--- config.mk ---
export PLATFORM = asap7
export DESIGN_NAME = calc_ctrl
export DESIGN_NICKNAME = d
export VERILOG_FILES = /design/src/rtl/calc_ctrl_pkg.sv /design/src/rtl/cu_wait_cnt.sv /design/src/rtl/calc_ctrl.sv
export SDC_FILE = /design/constraint.sdc
export NUM_CORES = 1
export LEC_CHECK = 0
export BUFFER_PORTS_ARGS = -buffer_cell BUFx3_ASAP7_75t_R
export CORE_ASPECT_RATIO = 1.25
export CORE_UTILIZATION = 30
export CORNER = BC
export CTS_CLUSTER_SIZE = 8
export DETAILED_ROUTE_END_ITERATION = 12
export PLACE_DENSITY = 0.53
export SETUP_SLACK_MARGIN = 5.0
export SYNTH_ARGS = -nofsm -noshare
export SYNTH_HDL_FRONTEND = slang
export SYNTH_SLANG_ARGS = --single-unit
--- constraint.sdc ---
# times in ps, capacitances in fF
create_clock -name clk -period 343 [get_ports clk]
set_input_delay 0 -clock clk [delete_from_list [all_inputs] [get_ports clk]]
set_output_delay 0 -clock clk [all_outputs]
set_load 10 [all_outputs]
--- src/rtl/calc_ctrl_pkg.sv ---
// Shared encodings and defaults for the calc/div/mult sequencing controller.
// The FSM and its wait counter both import this package.
package calc_ctrl_pkg;

  typedef enum logic [2:0] {
    ST_IDLE    = 3'd0,
    ST_LOAD    = 3'd1,
    ST_START   = 3'd2,
    ST_WAIT    = 3'd3,
    ST_CAPTURE = 3'd4,
    ST_DONE    = 3'd5
  } state_t;

  localparam logic [2:0] OP_DIV  = 3'b100;
  localparam logic [2:0] OP_MULT = 3'b101;

  localparam logic       SEL_H_DIV  = 1'b0;
  localparam logic       SEL_H_MULT = 1'b1;
  localparam logic [1:0] SEL_L_CALC = 2'b00;
  localparam logic [1:0] SEL_L_DIV  = 2'b01;
  localparam logic [1:0] SEL_L_MULT = 2'b10;
  localparam logic [1:0] SEL_L_ZERO = 2'b11;

  localparam int DEF_MULT_LAT = 4;
  localparam int DEF_TIMEOUT  = 32;

  // Codes 110 and 111 are the only illegal operations.
  function automatic logic op_legal(input logic [2:0] o);
    return o[2:1] != 2'b11;
  endfunction

endpackage

--- src/rtl/cu_wait_cnt.sv ---
// 8-bit wait-cycle counter with synchronous clear, count enable and a
// terminal-match flag compared against a caller-supplied terminal value.
module cu_wait_cnt (
  input  logic       clk,
  input  logic       rst,
  input  logic       clr,
  input  logic       en,
  input  logic [7:0] term,
  output logic       match
);

  logic [7:0] count_reg;

  always_ff @(posedge clk) begin
    if (rst || clr) begin
      count_reg <= 8'd0;
    end else if (en) begin
      count_reg <= count_reg + 8'd1;
    end
  end

  assign match = (count_reg == term);

endmodule

--- src/rtl/calc_ctrl.sv ---
// Sequencing FSM for a calc/div/mult datapath: loads operands, starts one unit,
// waits for completion (or a fixed multiplier latency / timeout) and captures.
module calc_ctrl
  import calc_ctrl_pkg::*;
#(
  parameter int MULT_LAT = DEF_MULT_LAT,
  parameter int TIMEOUT  = DEF_TIMEOUT
) (
  input  logic       clk,
  input  logic       rst,
  input  logic       go,
  input  logic [2:0] op,
  input  logic       done_calc,
  input  logic       done_div,
  output logic       en_x,
  output logic       en_y,
  output logic       go_calc,
  output logic       go_div,
  output logic       go_mult,
  output logic [1:0] op_calc,
  output logic       sel_h,
  output logic [1:0] sel_l,
  output logic       en_out_h,
  output logic       en_out_l,
  output logic       busy,
  output logic       done,
  output logic       err,
  output logic [2:0] cs
);

  state_t     state_reg, state_next;
  logic [2:0] op_reg, op_next;
  logic       err_reg, err_next;
  logic       cnt_clr, cnt_en, cnt_match;
  logic [7:0] cnt_term;
  logic       is_calc, is_div, is_mult, done_hit;

  assign is_calc  = ~op_reg[2];
  assign is_div   = (op_reg == OP_DIV);
  assign is_mult  = (op_reg == OP_MULT);
  assign done_hit = (is_calc & done_calc) | (is_div & done_div);

  // One counter serves both the multiplier latency and the completion timeout.
  assign cnt_term = is_mult ? 8'(MULT_LAT - 1) : 8'(TIMEOUT - 1);

  cu_wait_cnt u_wait_cnt (
    .clk   (clk),
    .rst   (rst),
    .clr   (cnt_clr),
    .en    (cnt_en),
    .term  (cnt_term),
    .match (cnt_match)
  );

  always_ff @(posedge clk) begin
    if (rst) begin
      state_reg <= ST_IDLE;
      op_reg    <= 3'b000;
      err_reg   <= 1'b0;
    end else begin
      state_reg <= state_next;
      op_reg    <= op_next;
      err_reg   <= err_next;
    end
  end

  always_comb begin
    state_next = state_reg;
    op_next    = op_reg;
    err_next   = err_reg;
    cnt_clr    = 1'b0;
    cnt_en     = 1'b0;
    en_x       = 1'b0;
    en_y       = 1'b0;
    go_calc    = 1'b0;
    go_div     = 1'b0;
    go_mult    = 1'b0;
    op_calc    = 2'b00;
    sel_h      = 1'b0;
    sel_l      = SEL_L_ZERO;
    en_out_h   = 1'b0;
    en_out_l   = 1'b0;
    busy       = (state_reg != ST_IDLE);
    done       = 1'b0;
    err        = err_reg;
    cs         = state_reg;

    case (state_reg)
      ST_IDLE: begin
        if (go) begin
          err_next = ~op_legal(op);
          if (op_legal(op)) begin
            op_next    = op;
            state_next = ST_LOAD;
          end else begin
            state_next = ST_DONE;
          end
        end
      end
      ST_LOAD: begin
        en_x       = 1'b1;
        en_y       = 1'b1;
        state_next = ST_START;
      end
      ST_START: begin
        go_calc    = is_calc;
        go_div     = is_div;
        go_mult    = is_mult;
        op_calc    = op_reg[1:0];
        cnt_clr    = 1'b1;
        state_next = ST_WAIT;
      end
      ST_WAIT: begin
        go_mult = is_mult;
        op_calc = op_reg[1:0];
        cnt_en  = 1'b1;
        if (is_mult) begin
          if (cnt_match) state_next = ST_CAPTURE;
        end else if (done_hit) begin
          // A done on the final timeout cycle still wins over the abort.
          state_next = ST_CAPTURE;
        end else if (cnt_match) begin
          err_next   = 1'b1;
          state_next = ST_DONE;
        end
      end
      ST_CAPTURE: begin
        op_calc  = op_reg[1:0];
        en_out_l = 1'b1;
        en_out_h = ~is_calc;
        if (is_mult) begin
          sel_h = SEL_H_MULT;
          sel_l = SEL_L_MULT;
        end else if (is_div) begin
          sel_h = SEL_H_DIV;
          sel_l = SEL_L_DIV;
        end else begin
          sel_l = SEL_L_CALC;
        end
        state_next = ST_DONE;
      end
      ST_DONE: begin
        done       = 1'b1;
        state_next = ST_IDLE;
      end
      default: begin
        state_next = ST_IDLE;
      end
    endcase
  end

endmodule

Word-level counts from Yosys, hierarchy flattened
Cells that the tools add are included.
{"block": "totals", "word_cells": 62, "reg_bits": 15, "input_bits": 8}
{"block": "classes", "eq_ne": 15, "bitwise": 5, "n_reduce_logical": 9, "n_addsub": 1, "mux": 28}
{"cell": "3-bit two-way mux", "count": 6}
{"cell": "1-bit two-way mux", "count": 16}
{"cell": "3-bit case mux with 5 select lines", "count": 1}
{"cell": "3-bit equality test, second input constant", "count": 4}
{"cell": "2-bit inequality test, second input constant", "count": 5}
{"cell": "8-bit by 1-bit adder with 8-bit output, second input constant", "count": 1}
{"cell": "8-bit by 5-bit equality test with 1-bit output", "count": 1}
{"cell": "3-bit by 2-bit equality test with 1-bit output, second input constant", "count": 2}
{"cell": "2-bit two-way mux", "count": 3}
{"cell": "3-bit inequality test, second input constant", "count": 2}
{"cell": "3-bit AND reduction", "count": 2}
{"cell": "5-bit two-way mux", "count": 1}
{"cell": "5-bit AND reduction", "count": 1}
{"cell": "3-bit by 1-bit equality test with 1-bit output, second input constant", "count": 1}
{"cell": "3-bit logical NOT", "count": 1}
{"cell": "3-bit nonzero test", "count": 1}
{"cell": "3-bit OR reduction", "count": 1}
{"cell": "1-bit bitwise AND", "count": 2}
{"cell": "1-bit inverter", "count": 2}
{"cell": "1-bit case mux with 2 select lines", "count": 1}
{"cell": "2-bit nonzero test", "count": 1}
{"cell": "2-bit OR reduction", "count": 1}
{"cell": "1-bit logical OR", "count": 1}
{"cell": "1-bit OR", "count": 1}

Logic depth before layout (Yosys ltp)
Gate-level depths: netlist (run 1).
{"block": "logic_depth", "depth_word": 7, "mapped_depth": 6}

By module
Synthesis (run 1) repeated with hierarchy kept, for this count alone.
{"block": "unflattened", "cells_unflattened": 118, "hier_area_um2": 15.032}
{"mod": "calc_ctrl", "instances": 1, "cells_each": 74, "area_each_um2": 8.384, "seq_area_each_um2": 2.041}
{"mod": "cu_wait_cnt", "instances": 1, "cells_each": 44, "area_each_um2": 6.648, "seq_area_each_um2": 2.333}

Worst setup path after synthesis (run 1)
Ideal clock, no wire load.
{"block": "synth_path", "path_type": "flip-flop to flip-flop", "startpoint": "register state_reg[2] (netlist: cs[2])", "endpoint": "register u_wait_cnt.count_reg[6]", "path_stages_with_launch": 7, "required_ps": 328.1, "arrival_time_ps": 194.9, "setup_time_ps": 14.9, "slack_ps": 133.2, "path_buffers": 1, "cell_sequence": "DFFHQNx1 BUFx12f INVx8 OR5x1 OR5x1 XOR2x2 AND2x4"}
{"block": "synth_between", "elab_chain_cells": 3}
{"element": "from (decl)", "line": "calc_ctrl.sv:31", "rtl": "state_t state_reg, state_next;"}
{"element": "from (signal assigned)", "line": "calc_ctrl.sv:61", "rtl": "state_reg <= state_next;"}
{"element": "3-bit by 2-bit equality test with 1-bit output", "line": "calc_ctrl.sv:88", "rtl": "case (state_reg)"}
{"element": "1-bit two-way mux", "line": "calc_ctrl.sv:88"}
{"element": "1-bit logical OR", "line": "cu_wait_cnt.sv:15", "rtl": "if (rst || clr) begin"}
{"element": "to (signal assigned)", "line": "cu_wait_cnt.sv:18", "rtl": "count_reg <= count_reg + 8'd1;"}
{"element": "to (decl)", "line": "cu_wait_cnt.sv:12", "rtl": "logic [7:0] count_reg;"}
Parallel ways exist; a longest one is shown, timed or not.
A chain may end at the register's enable or synchronous reset.

Worst setup path after layout (run 1)
Same ends and word-level chain as after synthesis.

==> results of run 1 <==
-- report_power, final --
part / total, µW / switching [µW] / leakage [µW] / internal [µW]
Clock: 55.0 / 23.5 / 0.000359 / 31.4
Sequential: 88.6 / 12.7 / 0.00245 / 75.9
Combinational: 116 / 72.9 / 0.00794 / 43.0
Total: 260 / 109 / 0.0107 / 150
-- worst max-delay path: stages (launching register included) --
cell	delay, ps
DFFHQNx1	76
INVx8	10
OR5x1	43
OR5x1	47
XOR2x2	30
AND2x4	13
-- layout make-up --
cell class                      count  area (µm²)  share of cell area
Multi-Input combinational cell     77       7.961              0.4475
Sequential cell                    15       4.374              0.2459
Timing Repair Buffer               34       2.843              0.1598
Tap cell                           54       1.575             0.08852
Inverter                           11      0.5832             0.03279
Clock buffer                        4      0.4520             0.02541
-- path summary, 6_finish.rpt --
path | from | to | cells after the start
min | op[1] | op_reg[1]$_SDFFE_PP0P_ | 3
max | cs[2]$_SDFFE_PP0P_ | u_wait_cnt.count_reg[6]$_SDFFE_PP0P_ | 5
min reg2reg | u_wait_cnt.count_reg[1]$_SDFFE_PP0P_ | u_wait_cnt.count_reg[1]$_SDFFE_PP0P_ | 2
max reg2reg | cs[2]$_SDFFE_PP0P_ | u_wait_cnt.count_reg[6]$_SDFFE_PP0P_ | 5
-- cells by family (layout without fill, tap and decap cells) --
group | Yosys count | after routing | share of synthesized area
buf+inv | 16 | 49 | 0.08442
flops | 15 | 15 | 0.3247
xor+xnor | 1 | 1 | 0.01190
compound gates | 25 | 25 | 0.2229
simple gates | 51 | 51 | 0.3561
-- through the flow --
stage          total power (µW)  utilization  instances
2_1_floorplan             184.6            -        108
3_3_place_gp              205.1       0.3852        182
3_5_place_dp              205.0       0.3852        182
4_1_cts                   261.1       0.4108        195
5_1_grt                   266.8       0.4108        195
6_report                  259.5       0.4108        195
-- routing by layer --
metal  vias to the layer above  track usage  share of wire
M1                         439            -              -
M7                           -            0              0
M5                           0      0.03163          0.076
M6                           0            0              0
M3                          45      0.09473           0.49
M4                          19      0.01435          0.051
M2                         545      0.09130           0.38
-- cell usage in the layout, fill, tap and decap left out, types with 2 or more instances in the layout --
| cell | n |
|---|---|
| AND2x2 | 5 |
| OA21x2 | 3 |
| OA211x2 | 4 |
| BUFx2 | 12 |
| AOI21x1 | 3 |
| OR4x1 | 3 |
| INVx1 | 10 |
| OR5x1 | 2 |
| NAND2x1 | 10 |
| NAND3x1 | 2 |
| AO21x1 | 7 |
| OAI21x1 | 4 |
| OR2x2 | 3 |
| OR3x1 | 5 |
| DFFHQNx1 | 15 |
| AND3x1 | 11 |
| AOI211x1 | 2 |
| BUFx3 | 25 |
| NOR2x1 | 7 |
-- timing repair --
item | 4_1_cts | 5_1_grt
setup endpoints to repair | 0 | 0
hold buffers | 9 | 0
endpoints found under the hold margin | 13 | 0
==> out/metrics.cfg, run 1 <==
[sta]
min_period_ps=225.5
hold_slack_ps=1.664
setup_viol=0
finalHoldViolations=0
max_freq_ghz=4.434
setup_ws_ps=117.5
relSlewSlack=0.7267
final_max_slew_viol_count=0
finalCritPeriodShare=0.6575
final.setup_skew_ps=2.753
max_slew.worst_pin.slew_ps=87.45
tns_ps=0
rsz0062_at_grt=false

[route]
drt-vias-per-instance=5.374
final_antenna_net_count=0
dr_wl_m3_um=134
drt-total-wl_um=275
drtPass1Iterations=2
routed_wire_length_per_instance_um=1.410
wl_m2_um=104
wl_m4_um=14
drtIter0Drc=15
drc=0
num_vias=1048

[clock_tree]
cts_buffer_depth=2
cts-root-buf=BUFx2
post_cts_resized=0
cts_buffers=3
cts.sinks=15
cts_setup_buffers=0
clock_latency_ps=33
htreeDepth=1
clk_pin_slew_ps=22
cts_tree=built

[logic_synthesis]
synth_nets=116
avgSynthCellArea_um2=0.1247
synthFlopType=DFFHQNx1
synthArstFlopShare=0
netlist_area_um2=13.47
post-synth-top-count-cell=DFFHQNx1
synth.distinct_cells=26
yosysTopAreaCellShare=0.3247
yosys-top-cells-count=DFFHQNx1, AND3x1, INVx1, NAND2x1
synth_cells=108
synth_area_leaders=DFFHQNx1, AND3x1, NAND2x1, AO21x1, NOR2x1
yosys_register_bits=15
yosys_warnings=1
synth_top_area_cell=DFFHQNx1
seq_area_frac_synth=0.3247

[floorplan]
dieArea_um2=75.86
fp.dieH_um=9.491
num_io_pins=26
core_area_um2=43.30
rows=27
initial_core_util=0.3111
fp.dieW_um=7.993

[final_layout]
drive_gt1_frac=0.4184
diodes=0
syn2layout_area_growth_pct=32.03
fin_nets=150
final.fill_count=246
largest_reg_flops=8
stdcell_area_um2=17.79

[run_status]
status=complete, no violations

[flow_run]
cap_violations=0

[place]
numPortBuffers=25
place_congestion=0.4759
place_area_um2=16.68
dp_hpwl_um=227.7
place_ws_ps=114.9

[setup_path]
critPathKind=reg -> reg
crit_path_start_kind=flip-flop
required_ps=371
arrival_ps=254
critical_path.max_fanout=10
r2r_setup_slack_ps=117
endpoint_kind=flip-flop

[grt]
track_usage=0.04734
grt_pass1_wl_um=451
grt-ovfl-total=0
first_global_vias=1028
grt_start_max_net_pins=11

[power]
leakagePower_uw=0.01075
vdd.ir_drop.worst_mv=2.039
cellPowerDensity_mw_per_mm2=14590

[worst_hold_path]
hold_path.class=in -> reg

No activity file was read; power rests on OpenSTA's default activity.
==> run 2, diff against run 1 <==
--- a/config.mk
+++ b/config.mk
@@ -11,7 +11,7 @@
 export CORNER = BC
 export CTS_CLUSTER_SIZE = 8
 export DETAILED_ROUTE_END_ITERATION = 12
-export PLACE_DENSITY = 0.53
+export PLACE_DENSITY = 0.55
 export SETUP_SLACK_MARGIN = 5.0
 export SYNTH_ARGS = -nofsm -noshare
 export SYNTH_HDL_FRONTEND = slang
==> constraint.sdc (replaced) <==
# times in ps, capacitances in fF
create_clock -name clk -period 205 [get_ports clk]
set_input_delay 0 -clock clk [delete_from_list [all_inputs] [get_ports clk]]
set_output_delay 0 -clock clk [all_outputs]
set_load 10 [all_outputs]
==> run 2 against run 1 <==
Against the previous run:
- die area is the same
- utilization increased by 1.4 points
- register-to-register slack worse by 100 ps
- critical path type is now reg -> out
==> out/metrics.cfg, run 2 (same netlist as run 1, synthesis figures left out) <==
[run_status]
status=complete, no violations

[sta]
final.setup_skew_ps=2.792  ; +0.03944 ps
finalHoldViolations=0  ; unchanged
setup_viol=0  ; unchanged
min_period_ps=191.8
final_max_slew_viol_count=0  ; unchanged
max_freq_ghz=5.214
relSlewSlack=0.8559  ; +0.1292
setup_ws_ps=13.20  ; -104.3 ps
tns_ps=0  ; unchanged
rsz0062_at_grt=false
max_slew.worst_pin.slew_ps=46.10  ; -41.35 ps
finalCritPeriodShare=0.9356

[route]
num_vias=1096  ; +4.6%
routed_wire_length_per_instance_um=1.426  ; +1.1%
drtIter0Drc=23  ; +8
drc=0  ; unchanged
drtPass1Iterations=2  ; unchanged
drt-total-wl_um=288  ; +4.7%
drt-vias-per-instance=5.426  ; +0.96%
final_antenna_net_count=0  ; unchanged

[power]
power.internal_uw=261.9  ; +74%
switchingPower_uw=186.0  ; +70%
netSwitchingFraction=0.4152  ; -0.005455
vdd.ir_drop.worst_mv=3.673  ; +80%
combPwrFrac=0.489  ; +0.042
p_seq_frac=0.307  ; -0.034
cellPowerDensity_mw_per_mm2=24320  ; +67%
clockPowerShare=0.204  ; -0.008
leakagePower_uw=0.01160  ; +7.9%

[final_layout]
multiInputGateArea_um2=7.975  ; +0.18%
layout.area.seq_um2=4.374  ; unchanged
drive_gt1_frac=0.4527  ; +0.03426
syn2layout_area_growth_pct=36.69
largest_reg_flops=8  ; unchanged
fin_util=0.4253  ; +0.01448
final_cell_mix=BUFx3, DFFHQNx1, BUFx2
diodes=0  ; unchanged
fin_nets=157  ; +4.7%
final.fill_count=235  ; -4.5%
final_common_cell=BUFx3

[setup_path]
endpoint_kind=primary output
r2r-end=cs[2]$_SDFFE_PP0P_
r2r_setup_slack_ps=16  ; -102 ps
critPathKind=reg -> out
r2r-start=cs[2]$_SDFFE_PP0P_
crit_path_start_kind=flip-flop
arrival_ps=192  ; -62 ps
critical_path.max_fanout=7  ; -3
ff2ff_path_depth=7  ; +2
startpoint=cs[1]$_SDFFE_PP0P_
required_ps=205  ; -166 ps

[floorplan]
initial_core_util=0.3111  ; unchanged
num_io_pins=26  ; unchanged
fp.dieW_um=7.993  ; unchanged
core_area_um2=43.30  ; unchanged
rows=27  ; unchanged
dieArea_um2=75.86  ; unchanged
fp.dieH_um=9.491  ; unchanged

[clock_tree]
cts_buffer_depth=2  ; unchanged
post_cts_resized=0  ; unchanged
cts_setup_buffers=0  ; unchanged
cts-root-buf=BUFx2
cts.sinks=15  ; unchanged
htreeDepth=1  ; unchanged
clk_pin_slew_ps=23  ; about the same
cts_tree=built
clock_latency_ps=33  ; about the same
ctsHoldBuffers=9  ; unchanged
cts_buffers=3  ; unchanged

[grt]
grt-ovfl-total=0  ; unchanged
grt_start_max_net_pins=10  ; -1
grt_pass1_wl_um=479  ; +6.2%
track_usage=0.04914  ; +0.001805
first_global_vias=1099  ; +6.9%

[flow_run]
cap_violations=0  ; unchanged

[place]
place_congestion=0.4842  ; +1.7%
place_ws_ps=19.19  ; -95.75 ps
dp_hpwl_um=243.2  ; +6.8%
numPortBuffers=25  ; unchanged

[worst_hold_path]
hp-start=op[2]
hold_depth=3  ; unchanged
hold_path.class=in -> reg
hold-path-endpoint=op_reg[2]$_SDFFE_PP0P_

[run 2: critical path, cell delays in order (launching register included)]
cell and delay [ps]:
DFFHQNx1 43, BUFx3 22, INVx1 21, AND3x1 31
AND3x1 20, BUFx3 21
[run 2: worst max path at each step]
| stage | endpoint | depth (start not counted) |
|---|---|---|
| 2_1_floorplan | u_wait_cnt.count_reg[6]$_SDFFE_PP0P_ | 6 |
| 3_3_place_gp | err$_SDFFE_PP0P_ | 6 |
| 3_5_place_dp | err$_SDFFE_PP0P_ | 6 |
| 4_1_cts | en_out_h | 5 |
| 5_1_grt | en_out_h | 5 |
| 6_report | go_div | 5 |
[run 2: layout make-up]
cell class / count / area share
multi-input cells: 77 / 0.4331
flip-flops and latches: 15 / 0.2375
repair buffers: 41 / 0.1876
well taps: 54 / 0.08551
inverters: 11 / 0.03167
clock buffers: 4 / 0.02454
[run 2: routing by layer]
layer  track usage  vias up  wire length (µm)
M2         0.09696      584               110
M4         0.01382       14                17
M7               0        -                 0
M6               0        0                 0
M1               -      453                 -
M5         0.01840        0                12
M3          0.1079       45               147
[run 2: metrics by stage]
step	cell area, µm²	hold slack (ps)	cells	total power (µW)
detailed placement	17.31	22.08	189	356.8
CTS	18.41	0.7888	202	450.8
global route	18.41	0.3830	202	460.4
floorplan	13.46	6.799	108	308.7
finish	18.41	1.969	202	447.9
global placement	17.31	21.57	189	356.5
[run 2: power by group through the flow]
stage | logic, µW | registers [µW] | clock network [µW]
final | 219 | 138 | 91.6
after global routing | 226 | 138 | 96.4
after CTS | 220 | 138 | 93.4
after detailed placement | 215 | 142 | 0
after global placement | 214 | 142 | 0
after floorplan | 169 | 140 | 0
==> run 3, diff against run 2 <==
--- a/config.mk
+++ b/config.mk
@@ -9,9 +9,11 @@
 export CORE_ASPECT_RATIO = 1.25
 export CORE_UTILIZATION = 30
 export CORNER = BC
+export CTS_CLUSTER_DIAMETER = 10
 export CTS_CLUSTER_SIZE = 8
 export DETAILED_ROUTE_END_ITERATION = 12
 export PLACE_DENSITY = 0.55
+export RECOVER_POWER = 50
 export SETUP_SLACK_MARGIN = 5.0
 export SYNTH_ARGS = -nofsm -noshare
 export SYNTH_HDL_FRONTEND = slang
==> constraint.sdc (replaced) <==
# times in ps, capacitances in fF
create_clock -name clk -period 205 [get_ports clk]
set_input_delay 20.5 -clock clk [delete_from_list [all_inputs] [get_ports clk]]
set_output_delay 20.5 -clock clk [all_outputs]
set_load 10 [all_outputs]
==> run 3 against run 2 <==
Against the previous run:
- sequential share of layout area barely moved
- die area did not move
- sequential power barely moved
- power rose by 1.8%
- first-iteration DRC count fell by 52%
- highest routed layer unchanged
- clock power fell by 0.8%
- wire length fell by 1.0%
- via count fell by 4.9%
- final cell count fell by 1.5%
- sequential cell count did not move
- critical endpoint is now op_calc[0]
- non-clock buffer count fell by 3
==> out/metrics.cfg, run 3 (same netlist as run 1, synthesis figures left out) <==
[setup_path]
crit_path_start_kind=flip-flop
critical_path.max_fanout=4  ; -3
required_ps=185  ; -20 ps
critPathKind=reg -> out
endpoint_kind=primary output
arrival_ps=178  ; -13 ps

[sta]
max_slew.worst_pin.slew_ps=46.54  ; +0.4393 ps
tns_ps=0  ; unchanged
final_max_slew_viol_count=0  ; unchanged
finalHoldViolations=0  ; unchanged
relSlewSlack=0.8546  ; -0.001373
max_freq_ghz=5.030  ; -3.5%
rsz0062_at_grt=true
min_period_ps=198.8  ; +7.017 ps
final.setup_skew_ps=2.743  ; -0.04958 ps
setup_viol=0  ; unchanged
finalCritPeriodShare=0.9698  ; +0.03423

[route]
drt-vias-per-instance=5.236  ; -3.5%
num_vias=1042  ; -4.9%
routed_wire_length_per_instance_um=1.432  ; +0.45%
drtPass1Iterations=2  ; unchanged
drt-total-wl_um=285  ; -1.0%
final_antenna_net_count=0  ; unchanged
drc=0  ; unchanged
drtIter0Drc=11  ; -52%

[final_layout]
diodes=0  ; unchanged
largest_reg_flops=8  ; unchanged
final_cell_mix=BUFx3, DFFHQNx1, BUFx2
final.fill_count=231  ; -1.7%
instances_no_fill=199  ; -1.5%
multiInputGateArea_um2=7.990  ; +0.18%
fin_nets=154  ; -1.9%
drive_gt1_frac=0.4690  ; +0.01626
final_common_cell=BUFx3
syn2layout_area_growth_pct=37.23
layout.area.seq_um2=4.389  ; +0.33%

[grt]
grt.m2_usage=0.1002  ; +0.003279
busiest_layer=M3
grtUsagem3=0.1028  ; -0.005098
first_global_vias=1007  ; -8.4%
grt_start_max_net_pins=10  ; unchanged
grt_pass1_wl_um=468  ; -2.3%
use_m4=0.01223  ; -0.001595
track_usage=0.04914  ; about the same
grt-ovfl-total=0  ; unchanged

[power]
p_total_uw=455.8  ; +1.8%
combPwrFrac=0.502  ; +0.013
vdd.ir_drop.worst_mv=3.389  ; -7.7%
clockPowerShare=0.199  ; -0.005
cellPowerDensity_mw_per_mm2=24660  ; +1.4%
p_seq_frac=0.299  ; -0.008
netSwitchingFraction=0.4100  ; -0.005201
power.internal_uw=268.9  ; +2.7%
leakagePower_uw=0.01209  ; +4.2%
switchingPower_uw=186.9  ; +0.49%

[place]
dp_cells=189  ; unchanged
dp_hpwl_um=236.8  ; -2.6%
numPortBuffers=25  ; unchanged
place_congestion=0.4748  ; -1.9%

[clock_tree]
cts_buffers=3  ; unchanged
cts-root-buf=BUFx2
cts.sinks=15  ; unchanged
clock_latency_ps=33  ; about the same
cts_tree=built
ctsHoldBuffers=0  ; -9
htreeDepth=1  ; unchanged
cts_buffer_depth=2  ; unchanged
clk_pin_slew_ps=22  ; about the same

[floorplan]
num_io_pins=26  ; unchanged
dieArea_um2=75.86  ; unchanged
core_area_um2=43.30  ; unchanged
initial_core_util=0.3111  ; unchanged
rows=27  ; unchanged
fp.dieW_um=7.993  ; unchanged
fp.dieH_um=9.491  ; unchanged

[run_status]
status=complete, no violations

[flow_run]
cap_violations=0  ; unchanged

[worst_hold_path]
hold_path.class=in -> reg

-- run 3: cell type report --
class	count	share of cell area
clock buffer	4	0.02445
inverter	11	0.03312
multi-input combinational	77	0.4322
sequential	15	0.2374
tap	54	0.08517
timing repair buffer	38	0.1877
-- run 3: routing by layer --
layer  vias to the layer above  routed length [µm]
M7                           -                   0
M6                           0                   0
M5                           0                  16
M4                          18                  13
M3                          43                 143
M2                         534                 111
M1                         447                   -
-- run 3: repair_timing --
action                     in CTS  in global routing
setup buffers                   1                  5
gates resized for setup         3                  6
setup endpoints to repair       6                  6
hold endpoints to repair        0                  0
-- run 3: final timing paths --
path,depth (start not counted),slack [ps],endpoint,startpoint
max reg2reg,6,13,u_wait_cnt.count_reg[6]$_SDFFE_PP0P_,cs[2]$_SDFFE_PP0P_
min,2,6,op_reg[0]$_SDFFE_PP0P_,op[0]
min reg2reg,2,48,u_wait_cnt.count_reg[1]$_SDFFE_PP0P_,u_wait_cnt.count_reg[1]$_SDFFE_PP0P_
max,6,6,op_calc[0],cs[0]$_SDFFE_PP0P_
-- run 3: worst max-delay path, stage by stage (launching register included) --
cell      delay [ps]
DFFHQNx1          41
BUFx2             22
NAND2x1           13
OR2x2             20
AND2x2            18
NOR2x1             9
BUFx6f            19
-- run 3: through the flow --
| stage | area (µm²) | hold WS, ps | util | worst slack, ps |
|---|---|---|---|---|
| 2_1_floorplan | 13.49 | 27.30 | - | -2.161 |
| 3_3_place_gp | 17.31 | 42.10 | 0.3997 | 15.34 |
| 3_5_place_dp | 17.31 | 42.20 | 0.3997 | 14.19 |
| 4_1_cts | 17.89 | 4.996 | 0.4131 | 4.936 |
| 5_1_grt | 18.49 | 4.454 | 0.4269 | 1.875 |
| 6_report | 18.49 | 5.753 | 0.4269 | 6.183 |
-- run 3: power by group through the flow --
| stage | registers (µW) | logic [µW] | clock network (µW) |
|---|---|---|---|
| after global placement | 142 | 214 | 0 |
| after global routing | 137 | 236 | 95.1 |
| final | 136 | 229 | 90.9 |
| after detailed placement | 142 | 214 | 0 |
| after CTS | 136 | 218 | 92.0 |
| after floorplan | 141 | 169 | 0 |
